File: src/rtl/fft_r2sdf_stage.sv
// Radix-2 DIF butterfly stage in single-path delay-feedback form: one complex sample per valid
// cycle, D = 2^LOG2D delay entries, optional twiddle multiply on the difference path.
module fft_r2sdf_stage #(
  parameter int unsigned DW      = 16,
  parameter int unsigned TW      = 16,
  parameter int unsigned LOG2D   = 2,
  parameter int unsigned SCALE   = 1,
  parameter int unsigned TW_MODE = 0
) (
  input  logic          clk_i,
  input  logic          rst_ni,
  input  logic          in_valid_i,
  input  logic          in_sof_i,
  input  logic [DW-1:0] in_re_i,
  input  logic [DW-1:0] in_im_i,
  input  logic [TW-1:0] tw_re_i,
  input  logic [TW-1:0] tw_im_i,
  output logic          out_valid_o,
  output logic          out_sof_o,
  output logic [DW-1:0] out_re_o,
  output logic [DW-1:0] out_im_o
);

  localparam int unsigned D  = 1 << LOG2D;
  localparam int unsigned CW = LOG2D + 1;
  localparam int unsigned KW = (LOG2D > 0) ? LOG2D : 1;
  localparam int unsigned PW = DW + TW;

  localparam logic [DW-1:0]        MaxV = {1'b0, {(DW - 1){1'b1}}};
  localparam logic [DW-1:0]        MinV = {1'b1, {(DW - 1){1'b0}}};
  localparam logic signed [PW:0]   MaxP = {{(PW - DW + 2){1'b0}}, {(DW - 1){1'b1}}};
  localparam logic signed [PW:0]   MinP = {{(PW - DW + 2){1'b1}}, {(DW - 1){1'b0}}};
  localparam logic [PW:0]          Rnd  = (PW + 1)'(1) << (TW - 2);

  // Sum/difference at DW+1 bits back to DW: halve (floor) or clamp.
  function automatic logic [DW-1:0] scale_f(input logic [DW:0] x);
    logic [DW-1:0] r;
    if (SCALE != 0)              r = x[DW:1];
    else if (x[DW] != x[DW-1])   r = x[DW] ? MinV : MaxV;
    else                         r = x[DW-1:0];
    return r;
  endfunction

  function automatic logic [DW-1:0] sat_f(input logic signed [PW:0] x);
    logic [DW-1:0] r;
    if (x > MaxP)      r = MaxV;
    else if (x < MinP) r = MinV;
    else               r = x[DW-1:0];
    return r;
  endfunction

  function automatic logic signed [PW-1:0] mul_f(input logic [DW-1:0] d, input logic [TW-1:0] t);
    logic signed [PW-1:0] de, te;
    de = {{TW{d[DW-1]}}, d};
    te = {{DW{t[TW-1]}}, t};
    return de * te;
  endfunction

  logic [CW-1:0]   cnt_q, cnt_d, cnt_eff;
  logic            primed_q, primed_d;
  logic            out_valid_q, out_valid_d, out_sof_q, out_sof_d;
  logic [DW-1:0]   out_re_q, out_re_d, out_im_q, out_im_d;
  logic [DW-1:0]   mem_re_q [D];
  logic [DW-1:0]   mem_im_q [D];
  logic [KW-1:0]   k;
  logic            phase, resync;
  logic [DW-1:0]   a_re, a_im, sum_re, sum_im, dif_re, dif_im, t_re, t_im;
  logic signed [PW-1:0] p_rr, p_ii, p_ri, p_ir;
  logic signed [PW:0]   acc_re, acc_im;

  // A framed sample restarts the frame count at zero.
  assign cnt_eff = in_sof_i ? '0 : cnt_q;
  assign phase   = cnt_eff[LOG2D];
  assign resync  = in_valid_i & in_sof_i & (cnt_q != '0);

  if (LOG2D > 0) begin : g_k
    assign k = cnt_eff[KW-1:0];
  end else begin : g_k0
    assign k = '0;
  end

  always_comb begin
    a_re   = mem_re_q[k];
    a_im   = mem_im_q[k];
    sum_re = scale_f({a_re[DW-1], a_re} + {in_re_i[DW-1], in_re_i});
    sum_im = scale_f({a_im[DW-1], a_im} + {in_im_i[DW-1], in_im_i});
    dif_re = scale_f({a_re[DW-1], a_re} - {in_re_i[DW-1], in_re_i});
    dif_im = scale_f({a_im[DW-1], a_im} - {in_im_i[DW-1], in_im_i});
    p_rr   = mul_f(dif_re, tw_re_i);
    p_ii   = mul_f(dif_im, tw_im_i);
    p_ri   = mul_f(dif_re, tw_im_i);
    p_ir   = mul_f(dif_im, tw_re_i);
    acc_re = {p_rr[PW-1], p_rr} - {p_ii[PW-1], p_ii} + Rnd;
    acc_im = {p_ri[PW-1], p_ri} + {p_ir[PW-1], p_ir} + Rnd;
    if (TW_MODE != 0) begin
      t_re = sat_f(acc_re >>> (TW - 1));
      t_im = sat_f(acc_im >>> (TW - 1));
    end else begin
      t_re = dif_re;
      t_im = dif_im;
    end
  end

  always_comb begin
    cnt_d       = cnt_q;
    primed_d    = primed_q;
    out_valid_d = 1'b0;
    out_sof_d   = 1'b0;
    out_re_d    = out_re_q;
    out_im_d    = out_im_q;
    if (in_valid_i) begin
      cnt_d = cnt_eff + CW'(1);
      if (resync)         primed_d = 1'b0;
      else if (&cnt_eff)  primed_d = 1'b1;
      // A resync drops the stale differences still sitting in memory.
      out_valid_d = phase | (primed_q & ~resync);
      out_sof_d   = phase & (k == '0);
      if (out_valid_d) begin
        out_re_d = phase ? sum_re : a_re;
        out_im_d = phase ? sum_im : a_im;
      end
    end
  end

  always_ff @(posedge clk_i) begin
    if (in_valid_i) begin
      mem_re_q[k] <= phase ? t_re : in_re_i;
      mem_im_q[k] <= phase ? t_im : in_im_i;
    end
  end

  always_ff @(posedge clk_i or negedge rst_ni) begin
    if (!rst_ni) begin
      cnt_q       <= '0;
      primed_q    <= 1'b0;
      out_valid_q <= 1'b0;
      out_sof_q   <= 1'b0;
      out_re_q    <= '0;
      out_im_q    <= '0;
    end else begin
      cnt_q       <= cnt_d;
      primed_q    <= primed_d;
      out_valid_q <= out_valid_d;
      out_sof_q   <= out_sof_d;
      out_re_q    <= out_re_d;
      out_im_q    <= out_im_d;
    end
  end

  assign out_valid_o = out_valid_q;
  assign out_sof_o   = out_sof_q;
  assign out_re_o    = out_re_q;
  assign out_im_o    = out_im_q;

endmodule

File: config.mk
export PLATFORM = asap7
export DESIGN_NAME = fft_r2sdf_stage
export DESIGN_NICKNAME = d
export VERILOG_FILES = /design/src/rtl/fft_r2sdf_stage.sv
export SDC_FILE = /design/constraint.sdc
export NUM_CORES = 1
export LEC_CHECK = 0
export BUFFER_PORTS_ARGS = -buffer_cell BUFx2_ASAP7_75t_R
export CORE_MARGIN = 0.5
export CORE_UTILIZATION = 25
export CORNER = BC
export DETAILED_ROUTE_END_ITERATION = 8
export PLACE_DENSITY = 0.44
export RECOVER_POWER = 50
export SLEW_MARGIN = 20
export SYNTH_ARGS = -nofsm -noshare
export SYNTH_HDL_FRONTEND = slang
export SYNTH_SLANG_ARGS = --single-unit
File: constraint.sdc
# times in ps, capacitances in fF
create_clock -name clk_i -period 552 [get_ports clk_i]
set_clock_uncertainty 15 [all_clocks]
set_input_delay 110.4 -clock clk_i [delete_from_list [all_inputs] [get_ports clk_i]]
set_output_delay 110.4 -clock clk_i [all_outputs]
set_load 1 [all_outputs]
# [Word-level counts from Yosys, hierarchy flattened]
# Memory sizes are Yosys's and may differ from the RTL's.
# Index checks and enable logic that the tools add are counted.
[word_totals] inputBits=68 word_cells=36 reg_bits=38 ramBits=128 output_inout_bits=34 memories=2
[classes] bitwise_logic=6 add_sub_neg=5 mux=11 n_reduce_logical=6
[memory_table] name="mem_im_q" words=4 word_bits=16 rd=1 rd_clocked_by_memory_dff=0 wr=1 line_no="64" rtl="logic [DW-1:0] mem_im_q [D];"
[memory_table] name="mem_re_q" words=4 word_bits=16 rd=1 rd_clocked_by_memory_dff=0 wr=1 line_no="63" rtl="logic [DW-1:0] mem_re_q [D];"
[op_table] op="$mux 16" count=4
[op_table] op="$add 16x16->17" count=2
[op_table] op="$sub 16x16->17" count=2
[op_table] op="$mux 1" count=6
[op_table] op="$and 1x1->1" count=4
[op_table] op="$reduce_and 2->1" count=2
[op_table] op="$add 3x1->3 const B" count=1
[op_table] op="$mux 3" count=1
[op_table] op="$reduce_and 3->1" count=1
[op_table] op="$reduce_bool 3->1" count=1
[op_table] op="$logic_not 2->1" count=1
[op_table] op="$reduce_bool 2->1" count=1
[op_table] op="$not 1->1" count=1
[op_table] op="$or 1x1->1" count=1

# [Logic depth before layout (Yosys ltp)]
# Gate-level depths: netlist of the first run.
[logic_depth] word_depth=6 depth_mapped=17 depth_no_buf=15

# [Least setup slack after synthesis of the first run]
# OpenSTA, ideal clock, no wires.
[synth_timing] path_type="input port to flip-flop" startpoint="input in_sof_i" endpoint="memory mem_re_q[1][14]" stages=16 t_required_ps=521.9 n_path_buf=3 path_slack_ps=78.2 arrival_ps=443.7 setup_ps=15.1 path_cell_list="BUFx6f NOR2x2 BUFx3 AOI221x1 XNOR2x2 AND2x4 AO221x1 AO31x2 AO32x1 BUFx6f MAJx2 MAJx2 FAx1 NOR2x1 AO21x1 OA21x2"
[synth_between] elab_chain_cells=4
[synth_lines] element="start: declaration" line_no="13" rtl="input logic in_sof_i,"
[synth_lines] element="$mux 3 *" line_no="72" rtl="assign cnt_eff = in_sof_i ? '0 : cnt_q;"
[synth_lines] element="$mem_v2 4x16"
[synth_lines] element="$sub 16x16->17" line_no="87" rtl="dif_re = scale_f({a_re[DW-1], a_re} - {in_re_i[DW-1], in_re_i});"
[synth_lines] element="$mux 16" line_no="127" rtl="mem_re_q[k] <= phase ? t_re : in_re_i;"
[synth_lines] element="end: declaration" line_no="63"
# Every way passes the cells marked *; elsewhere a longest branch is shown, timed or not.

# [Worst setup path after layout of the first run]
[layout_timing] startpoint="register cnt_q[0]" endpoint="memory mem_re_q[3][14]"
[layout_between] elab_chain_cells=4
[layout_lines] element="start: declaration" line_no="59" rtl="logic [CW-1:0] cnt_q, cnt_d, cnt_eff;"
[layout_lines] element="start signal: assignment" line_no="141" rtl="cnt_q <= cnt_d;"
[layout_lines] element="$mux 3 *" line_no="72"
[layout_lines] element="$mem_v2 4x16"
[layout_lines] element="$sub 16x16->17" line_no="87"
[layout_lines] element="$mux 16" line_no="127"
# Marks and branches as above.

==> flow_metrics.tcl, run 1 <==
set metrics [dict create \
    min_from "mem_im_q[2][12]$_DFFE_PP_" \
    synthFlopType "DFFHQNx1" \
    clockBufferDepth 2 \
    syn_area_um2 174 \
    yosysTopAreaCellShare 0.214 \
    fmax_mhz 2110 \
    avgSynthCellArea_um2 0.127 \
    ioPinCount 102 \
    ir_worst_vdd_mv 3.98 \
    path_class "reg2reg" \
    fp-row-count 97 \
    powerDensity_nw_per_um2 14700 \
    synthTopCellsByCount "AO21x1, NAND2x1, DFFHQNx1, OA21x2, AND2x2" \
    num_vias 12600 \
    grt.overflow.total 0 \
    hold_path_class "reg2reg" \
    die_h_um 27.4 \
    dieWidth_um 27.4 \
    ys_seq_elements 166 \
    outcome "complete, no violations" \
    wl_per_cell_um 2.59 \
    setup_violations 0 \
    synth_cell_types 47 \
    slew_headroom 0.503 \
    leakage_nw 119 \
    ys_seq_area_frac 0.297 \
    synth_area_leaders "DFFHQNx1, DFFASRHQNx1, AO21x1, OA21x2, NAND2x1" \
    grt_pass1_wl_mm 6.64 \
    hold_end "mem_im_q[2][12]$_DFFE_PP_" \
    cts_resized 0 \
    core-area_um2 690 \
    yosysWarnings 1 \
    setup.worst_path.start_class "flop" \
    drtAntennaViolNets 0 \
    clock_latency_ps 62 \
    cp-end-kind "flop" \
    max-cap-violations 0 \
    async_flop_share 0.229 \
    start_util 0.252 \
    cpPeakStageDelay_ps 50 \
    postRouteWirelength_mm 4.41 \
    first_pass_iters 4 \
    place_hpwl_mm 3.11 \
    switching_power_mw 0.940 \
    critPathRequiredTime_ps 591 \
    drc_errors 0 \
    worstPathCellList "BUFx6f, AND2x2, AO31x2, AO221x1, INVx1, AOI211x1, OAI22x1, AO221x1, AO31x2, AO32x1, MAJx2, MAJx2, FAx1, NOR2x1, AO21x1, OA21x2" \
    p_seq_frac 0.312 \
    die-area_um2 750 \
    cts_buffers 17 \
    clkSinkCount 166 \
    cts_tree "built" \
    cp-startpoint "cnt_q[0]$_DFFE_PN0P_" \
    h-tree-depth 4 \
    cts-root-buf "BUFx8" \
    slew_viol_final 0 \
    reg2reg_to "mem_re_q[3][14]$_DFFE_PP_" \
    fin_setup_tns_ps 0 \
    fin_util 0.278 \
    power_frac_comb 0.474 \
    grt_usage 0.0707 \
    path_clk_slew_ps 10 \
    via_per_inst 7.38 \
    antenna_cells 0 \
    cts_setup_buffers 0 \
    drtIter0Drc 267 \
    reg2reg_from "cnt_q[0]$_DFFE_PN0P_" \
    yosys.area.top_type "DFFHQNx1" \
    final.period_utilization 0.857 \
    worst_pin_slew_ps 159 \
    nNetsFinal 1525 \
    holdPathStages 1 \
    cp.arrival_ps 513 \
    syn_to_final_growth_pct 10.3 \
    grt_max_degree 69 \
    pwr-share-clk 0.214 \
    ctsHoldBuffers 0 \
    grt_pass1_vias 11400 \
    crit_slowest_cell "DFFASRHQNx1" \
    r2r.worst_path.cells 16 \
    rsz0062_at_grt "false" \
    p_int_mw 1.88 \
    postSynthCellCount 1374 \
    reg2reg_setup_slack_ps 79 \
    numPortBuffers 69 \
    drive_gt1_frac 0.416 \
    fin_crit_ps 473 \
    routabilityCongestion 0.561 \
    yosysMostFrequentCell "AO21x1" \
    path_max_fanout 68 \
    sw_frac_of_total 0.334 \
    final-hold-violation-count 0 \
]
## cell usage in the layout (no fill, tap or decap), types with 3 or more instances in the layout
cell type | netlist | layout
AND2x2 | 119 | 119
AND3x1 | 35 | 35
AND4x1 | 7 | 7
AO21x1 | 147 | 148
AO221x1 | 23 | 23
AO222x2 | 3 | 3
AO22x1 | 6 | 6
AO31x2 | 17 | 17
AOI211x1 | 8 | 8
AOI21x1 | 19 | 19
AOI221x1 | 15 | 15
AOI22x1 | 9 | 9
BUFx16f | 0 | 16
BUFx2 | 67 | 83
BUFx24 | 0 | 3
BUFx3 | 15 | 25
BUFx4f | 0 | 3
BUFx6f | 7 | 4
DFFASRHQNx1 | 38 | 38
DFFHQNx1 | 128 | 128
FAx1 | 8 | 8
INVx1 | 101 | 102
MAJx2 | 40 | 40
NAND2x1 | 142 | 142
NOR2x1 | 58 | 58
OA211x2 | 43 | 43
OA21x2 | 123 | 123
OA31x2 | 7 | 7
OAI21x1 | 18 | 18
OAI22x1 | 6 | 6
OR2x2 | 32 | 32
OR3x1 | 31 | 31
OR4x1 | 8 | 8
TIEHIx1 | 1 | 38
XNOR2x2 | 62 | 62
XOR2x2 | 11 | 11
## layer usage
metal  wire (µm)  GRT usage
M5            73     0.0146
M6             0          0
M3          2130      0.140
M7             0          0
M4           198     0.0121
M2          2010      0.176
## worst max path at each step
| stage | cells after the start | slack [ps] | to |
|---|---|---|---|
| floorplan | 16 | 78 | mem_re_q[1][14]$_DFFE_PP_ |
| global placement | 16 | 37 | out_re_o[14]$_DFFE_PN0P_ |
| detailed placement | 16 | 35 | mem_re_q[0][14]$_DFFE_PP_ |
| CTS | 15 | 75 | mem_re_q[3][14]$_DFFE_PP_ |
| global route | 13 | 61 | out_re_o[14]$_DFFE_PN0P_ |
| finish | 16 | 79 | mem_re_q[3][14]$_DFFE_PP_ |
## stage by stage
step	instance area [µm²]	worst slack (ps)	cells	hold slack, ps	power [mW]
2_1_floorplan	176	78.2	1411	18.4	2.04
3_3_place_gp	184	36.7	1673	20.0	2.23
3_5_place_dp	184	34.6	1673	19.7	2.23
4_1_cts	192	74.7	1705	20.0	2.84
5_1_grt	192	61.4	1705	21.5	2.91
6_report	192	78.8	1705	20.2	2.82
## flip-flops by register name (all words and copies together), names as in the netlist
| register | flops |
|---|---|
| cnt_q | 3 |
| mem_im_q | 64 |
| mem_re_q | 64 |
| out_im_o | 16 |
| out_re_o | 16 |
| out_sof_o | 1 |
| out_valid_o | 1 |
| primed_q | 1 |
## logic make-up after synthesis
| family | synth area share |
|---|---|
| other cells | 0.000251 |
| compound gates | 0.302 |
| flops | 0.297 |
| buf+inv | 0.0681 |
| xor+xnor | 0.0682 |
| simple gates | 0.225 |
| fa+ha+maj | 0.0395 |
## area by class of cell
cell class | instances | area, µm²
fill | 3130 | 498
multi-input combinational | 1014 | 111
sequential | 166 | 51.7
timing repair buffer | 108 | 8.53
clock buffer | 29 | 7.73
tap | 243 | 7.09
inverter | 104 | 4.62
tie | 38 | 1.66
clock inverter | 3 | 0.248
## worst max-delay path, delay by kind of cell (launching register included)
kind	cells	cell delay [ps]
AOI/OAI and AO/OA	9	214
adders and majority gates	3	73
buffers and inverters	2	60
DFF	1	50
and+or+nand+nor	2	43
## power groups by stage
stage	clock network [mW]	logic (mW)	registers, mW
2_1_floorplan	0	1.16	0.881
3_3_place_gp	0	1.34	0.892
3_5_place_dp	0	1.34	0.893
4_1_cts	0.614	1.35	0.880
5_1_grt	0.625	1.40	0.890
6_report	0.602	1.34	0.879
Power figures use the tool's default switching activity.
==> run 2, diff against run 1 <==
--- a/config.mk
+++ b/config.mk
@@ -9,6 +9,7 @@
 export CORE_MARGIN = 0.5
 export CORE_UTILIZATION = 25
 export CORNER = BC
+export CTS_BUF_LIST = BUFx8_ASAP7_75t_R
 export DETAILED_ROUTE_END_ITERATION = 8
 export PLACE_DENSITY = 0.44
 export RECOVER_POWER = 50
==> constraint.sdc (replaced) <==
# times in ps, capacitances in fF
create_clock -name clk_i -period 552 [get_ports clk_i]
set_clock_uncertainty 15 [all_clocks]
set_input_delay 165.6 -clock clk_i [delete_from_list [all_inputs] [get_ports clk_i]]
set_output_delay 165.6 -clock clk_i [all_outputs]
set_load 1 [all_outputs]
==> run 2 against run 1 <==
Compared with the run above:
- sequential power is essentially flat
- cell count grew 4.2%
- clock power shrank 39%
- sequential cell count is the same
- via count grew 1.7%
- combinational power grew 6%
- utilization grew 0.50 points
- die area is the same
- worst hold slack lost 0.088 ps
==> flow_metrics.tcl, run 2 (synthesis results as in run 1) <==
set metrics [dict create \
    outcome "complete, no violations" \
    hold_ws_ps 20.1 \
    max-cap-violations 0 \
    fin_crit_ps 517 \
    cts_tree "built" \
    syn_to_final_growth_pct 12.3 \
    use_m3 0.141 \
    ir_worst_vdd_mv 4.12 \
    sw_frac_of_total 0.360 \
    fmax_mhz 1940 \
    fin_util 0.283 \
    setup.worst_path.start_class "input port" \
    h-tree-depth 4 \
    antenna_cells 0 \
    reg2reg_setup_slack_ps 96 \
    die-area_um2 750 \
    place_hpwl_mm 3.22 \
    mostFrequentLayoutCell "AO21x1" \
    slew_headroom 0.475 \
    start_util 0.252 \
    first_pass_iters 4 \
    cpPeakStageDelay_ps 33 \
    final-hold-violation-count 0 \
    rsz0062_at_grt "false" \
    core-area_um2 690 \
    die_h_um 27.4 \
    wl_m4_um 219 \
    fp-row-count 97 \
    critPathRequiredTime_ps 573 \
    ioPinCount 102 \
    grt_use_m4 0.0132 \
    crit_slowest_cell "FAx1" \
    clkSinkCount 166 \
    dieWidth_um 27.4 \
    final.period_utilization 0.936 \
    p_seq_frac 0.329 \
    path_class "in2reg" \
    final_cell_mix "AO21x1, NAND2x1, DFFHQNx1" \
    drtAntennaViolNets 0 \
    top_regs "mem_im_q: 64 flops, mem_re_q: 64 flops" \
    worst_pin_slew_ps 168 \
    path_max_fanout 18 \
    cp.depth 16 \
    holdPathStages 1 \
    cp_num_buf_inv 3 \
    crit_top_cell "OA211x2" \
    worstPathCellList "BUFx2, BUFx2, BUFx2, OA31x2, OR3x1, OA211x2, OA211x2, OA211x2, AO21x1, AO221x1, AO221x1, OA21x2, FAx1, NAND2x1, OA211x2, AO21x1" \
    grt.overflow.total 0 \
    wl_per_cell_um 2.49 \
    cts-root-buf "BUFx8" \
    setup_violations 0 \
    fin_setup_tns_ps 0 \
    grt_use_m2 0.175 \
    ctsHoldBuffers 0 \
    clockBufferDepth 2 \
    grt_max_degree 69 \
    routabilityCongestion 0.552 \
    p_int_mw 1.70 \
    path_clk_slew_ps 16 \
    leakage_nw 121 \
    cp-end-kind "flop" \
    via_per_inst 7.21 \
    drc_errors 0 \
    powerDensity_nw_per_um2 13600 \
    r2r.worst_path.cells 14 \
    cp.arrival_ps 538 \
    slew_viol_final 0 \
    m2Wirelength_mm 2.01 \
    grt_pass1_wl_mm 6.65 \
    busiest_layer "M2" \
    drtIter0Drc 190 \
    wl_m3_mm 2.13 \
    postRouteWirelength_mm 4.42 \
    clock_latency_ps 53 \
    num_vias 12800 \
    pwr-share-clk 0.138 \
    grt_usage 0.0706 \
    numPortBuffers 69 \
    crit_family "compound AO/OA/AOI/OAI gates" \
    cts_buffers 17 \
    grt_pass1_vias 11700 \
    power_frac_comb 0.533 \
    drive_gt1_frac 0.444 \
    cts_setup_buffers 0 \
    hold_path_class "reg2reg" \
    switching_power_mw 0.960 \
    cts_resized 0 \
    nNetsFinal 1596 \
]
## run 2: area by class of cell
cell class,instances,area (µm²)
Timing Repair Buffer,179,15.2
Multi-Input combinational cell,1014,111
Tap cell,243,7.09
Clock inverter,15,1.74
Tie cell,38,1.66
Fill cell,3165,495
Clock buffer,17,2.97
Sequential cell,166,51.7
Inverter,104,4.64
## run 2: power groups by stage
stage	Sequential, mW	Clock [mW]	Combinational (mW)
final	0.877	0.368	1.42
after global routing	0.888	0.387	1.48
after CTS	0.878	0.374	1.43
after detailed placement	0.893	0	1.42
after global placement	0.891	0	1.42
after floorplan	0.881	0	1.16
## run 2: path summary, 6_finish.rpt
kind / endpoint / from
worst max register to register: out_re_o[14]$_DFFE_PN0P_ / cnt_q[0]$_DFFE_PN0P_
worst min-delay path: mem_im_q[2][12]$_DFFE_PP_ / mem_im_q[2][12]$_DFFE_PP_
worst max-delay path: out_im_o[14]$_DFFE_PN0P_ / in_sof_i
max in group asynchronous: out_re_o[0]$_DFFE_PN0P_ / rst_ni
worst min register to register: mem_im_q[2][12]$_DFFE_PP_ / mem_im_q[2][12]$_DFFE_PP_
min in group asynchronous: out_im_o[0]$_DFFE_PN0P_ / rst_ni
## run 2: stage by stage
step | power (mW) | worst slack (ps) | cell area (µm²) | cells
2_1_floorplan | 2.04 | 23.0 | 176 | 1411
6_report | 2.66 | 35.5 | 196 | 1776
5_1_grt | 2.76 | 25.9 | 196 | 1776
4_1_cts | 2.68 | 55.7 | 196 | 1776
3_5_place_dp | 2.32 | 0.598 | 191 | 1744
3_3_place_gp | 2.31 | 0.391 | 191 | 1744
## run 2: layer usage
metal	vias to the layer above	part of all wire
M1	4960	-
M4	63	0.050
M6	0	0
M2	7296	0.45
M5	0	0.014
M3	486	0.48
M7	-	0
==> run 3, diff against run 2 <==
--- a/config.mk
+++ b/config.mk
@@ -6,12 +6,12 @@
 export NUM_CORES = 1
 export LEC_CHECK = 0
 export BUFFER_PORTS_ARGS = -buffer_cell BUFx2_ASAP7_75t_R
-export CORE_MARGIN = 0.5
-export CORE_UTILIZATION = 25
+export CORE_MARGIN = 1
+export CORE_UTILIZATION = 40
 export CORNER = BC
 export CTS_BUF_LIST = BUFx8_ASAP7_75t_R
 export DETAILED_ROUTE_END_ITERATION = 8
-export PLACE_DENSITY = 0.44
+export PLACE_DENSITY = 0.61
 export RECOVER_POWER = 50
 export SLEW_MARGIN = 20
 export SYNTH_ARGS = -nofsm -noshare
==> run 3 against run 2 <==
Compared with the run above:
- worst hold slack lost 0.33 ps
- count of clock-buffer cells in the layout increased by 1
- clock power down 1%
- power is 0.96% lower
- sequential share of layout area rose by 0.43 points
- fmax up 2.2%
- combinational power is essentially flat
- first-iteration DRC count up 21%
- sequential cell count stayed put
- sequential power barely moved
- largest power group unchanged
- highest routed layer is now M7
==> flow_metrics.tcl, run 3 (synthesis results as in run 1) <==
set metrics [dict create \
    outcome "complete, no violations" \
    dp_slack_ps 0.907 \
    grt_max_degree 69 \
    ioPinCount 102 \
    final.period_utilization 0.916 \
    ctsHoldBuffers 0 \
    path_max_fanout 10 \
    cts_buffers 17 \
    grt_pass1_wl_mm 6.05 \
    fin_util 0.451 \
    nNetsFinal 1590 \
    cts_tree "built" \
    fin_setup_tns_ps 0 \
    mostFrequentLayoutCell "AO21x1" \
    slew_viol_final 0 \
    die-area_um2 523 \
    grt_pass1_vias 11500 \
    drive_gt1_frac 0.440 \
    top_regs "mem_im_q: 64 flops, mem_re_q: 64 flops" \
    die_h_um 22.9 \
    num_vias 12700 \
    power_mw 2.64 \
    final_cell_mix "AO21x1, NAND2x1, DFFHQNx1" \
    first_pass_iters 4 \
    final_area_um2 192 \
    fin_crit_ps 505 \
    cp-end-kind "flop" \
    reg2reg_setup_slack_ps 95 \
    cp-startpoint "in_sof_i" \
    cts_resized 0 \
    reg2reg_from "cnt_q[0]$_DFFE_PN0P_" \
    path_class "in2reg" \
    cp.arrival_ps 526 \
    final-hold-violation-count 0 \
    drtIter0Drc 229 \
    worst_slack_ps 46.5 \
    powerDensity_nw_per_um2 13700 \
    setup_violations 0 \
    routabilityCongestion 0.566 \
    grt_usage 0.0889 \
    leakage_nw 120 \
    rsz0062_at_grt "false" \
    cts_setup_buffers 0 \
    clock_latency_ps 51 \
    placed_area_um2 188 \
    syn_to_final_growth_pct 10.5 \
    reg2reg_to "out_re_o[14]$_DFFE_PN0P_" \
    grt_use_m4 0.0193 \
    numPortBuffers 69 \
    postRouteWirelength_mm 3.87 \
    h-tree-depth 4 \
    busiest_layer "M2" \
    use_m3 0.172 \
    drtAntennaViolNets 0 \
    max-cap-violations 0 \
    fp-row-count 76 \
    crit_end "out_re_o[14]$_DFFE_PN0P_" \
    via_per_inst 7.57 \
    grt_use_m2 0.226 \
    hold_path_class "reg2reg" \
    path_clk_slew_ps 15 \
    clockBufferDepth 2 \
    r2r.worst_path.cells 16 \
    cts-root-buf "BUFx8" \
    antenna_cells 0 \
    wl_per_cell_um 2.30 \
    clkSinkCount 166 \
    critPathRequiredTime_ps 572 \
    grt.overflow.total 0 \
    worst_pin_slew_ps 160 \
    core-area_um2 427 \
    ir_worst_vdd_mv 3.63 \
    start_util 0.408 \
    fmax_mhz 1980 \
    dieWidth_um 22.9 \
    setup.worst_path.start_class "input port" \
    slew_headroom 0.500 \
    place_hpwl_mm 2.84 \
    drc_errors 0 \
]
run 3: cell types whose count changed in the layout (fill, tap and decap cells not counted), sizes merged:
cell	change
BUF	-5
CKINVDC	+3
INV	-4
run 3: critical path, stage by stage:
cell and delay [ps]:
BUFx2 24, NOR2x1 18, BUFx2 26, OA211x2 31, AO221x1 30, BUFx3 20, AO21x1 16, AO32x1 29
AO211x2 20, AO21x1 20, MAJx2 22, MAJx2 21, FAx1 33, NAND2x1 13, OA211x2 21, AO21x1 11
run 3: cell type report:
| type | instances | area, µm² |
|---|---|---|
| Sequential cell | 166 | 51.7 |
| Clock inverter | 14 | 2.23 |
| Inverter | 104 | 4.62 |
| Timing Repair Buffer | 173 | 14.2 |
| Tie cell | 38 | 1.66 |
| Clock buffer | 18 | 3.15 |
| Fill cell | 2217 | 234 |
| Tap cell | 152 | 4.43 |
| Multi-Input combinational cell | 1014 | 110 |
run 3: per-layer routing:
layer  vias up  wire (µm)
M1        4947          -
M2        7125       1710
M3         583       1810
M4          58        287
M5           2         57
M6           2          0
M7           -          2
run 3: worst min path at each step:
stage	startpoint	to	slack (ps)	depth (start not counted)
2_1_floorplan	mem_im_q[2][12]$_DFFE_PP_	mem_im_q[2][12]$_DFFE_PP_	18	1
3_3_place_gp	mem_im_q[2][12]$_DFFE_PP_	mem_im_q[2][12]$_DFFE_PP_	19	1
3_5_place_dp	mem_im_q[2][12]$_DFFE_PP_	mem_im_q[2][12]$_DFFE_PP_	19	1
4_1_cts	mem_im_q[2][12]$_DFFE_PP_	mem_im_q[2][12]$_DFFE_PP_	20	1
5_1_grt	mem_im_q[2][12]$_DFFE_PP_	mem_im_q[2][12]$_DFFE_PP_	21	1
6_report	mem_im_q[2][12]$_DFFE_PP_	mem_im_q[2][12]$_DFFE_PP_	20	1
run 3: stage by stage:
step,hold slack (ps),instances
3_5_place_dp,19.2,1647
3_3_place_gp,19.1,1647
4_1_cts,19.7,1679
2_1_floorplan,18.4,1411
6_report,19.8,1679
5_1_grt,20.9,1679
run 3: report_power, final:
part           switching [mW]  internal, mW  total (mW)
clock                   0.196         0.166       0.363
combinational           0.618         0.780        1.40
sequential              0.120         0.756       0.876
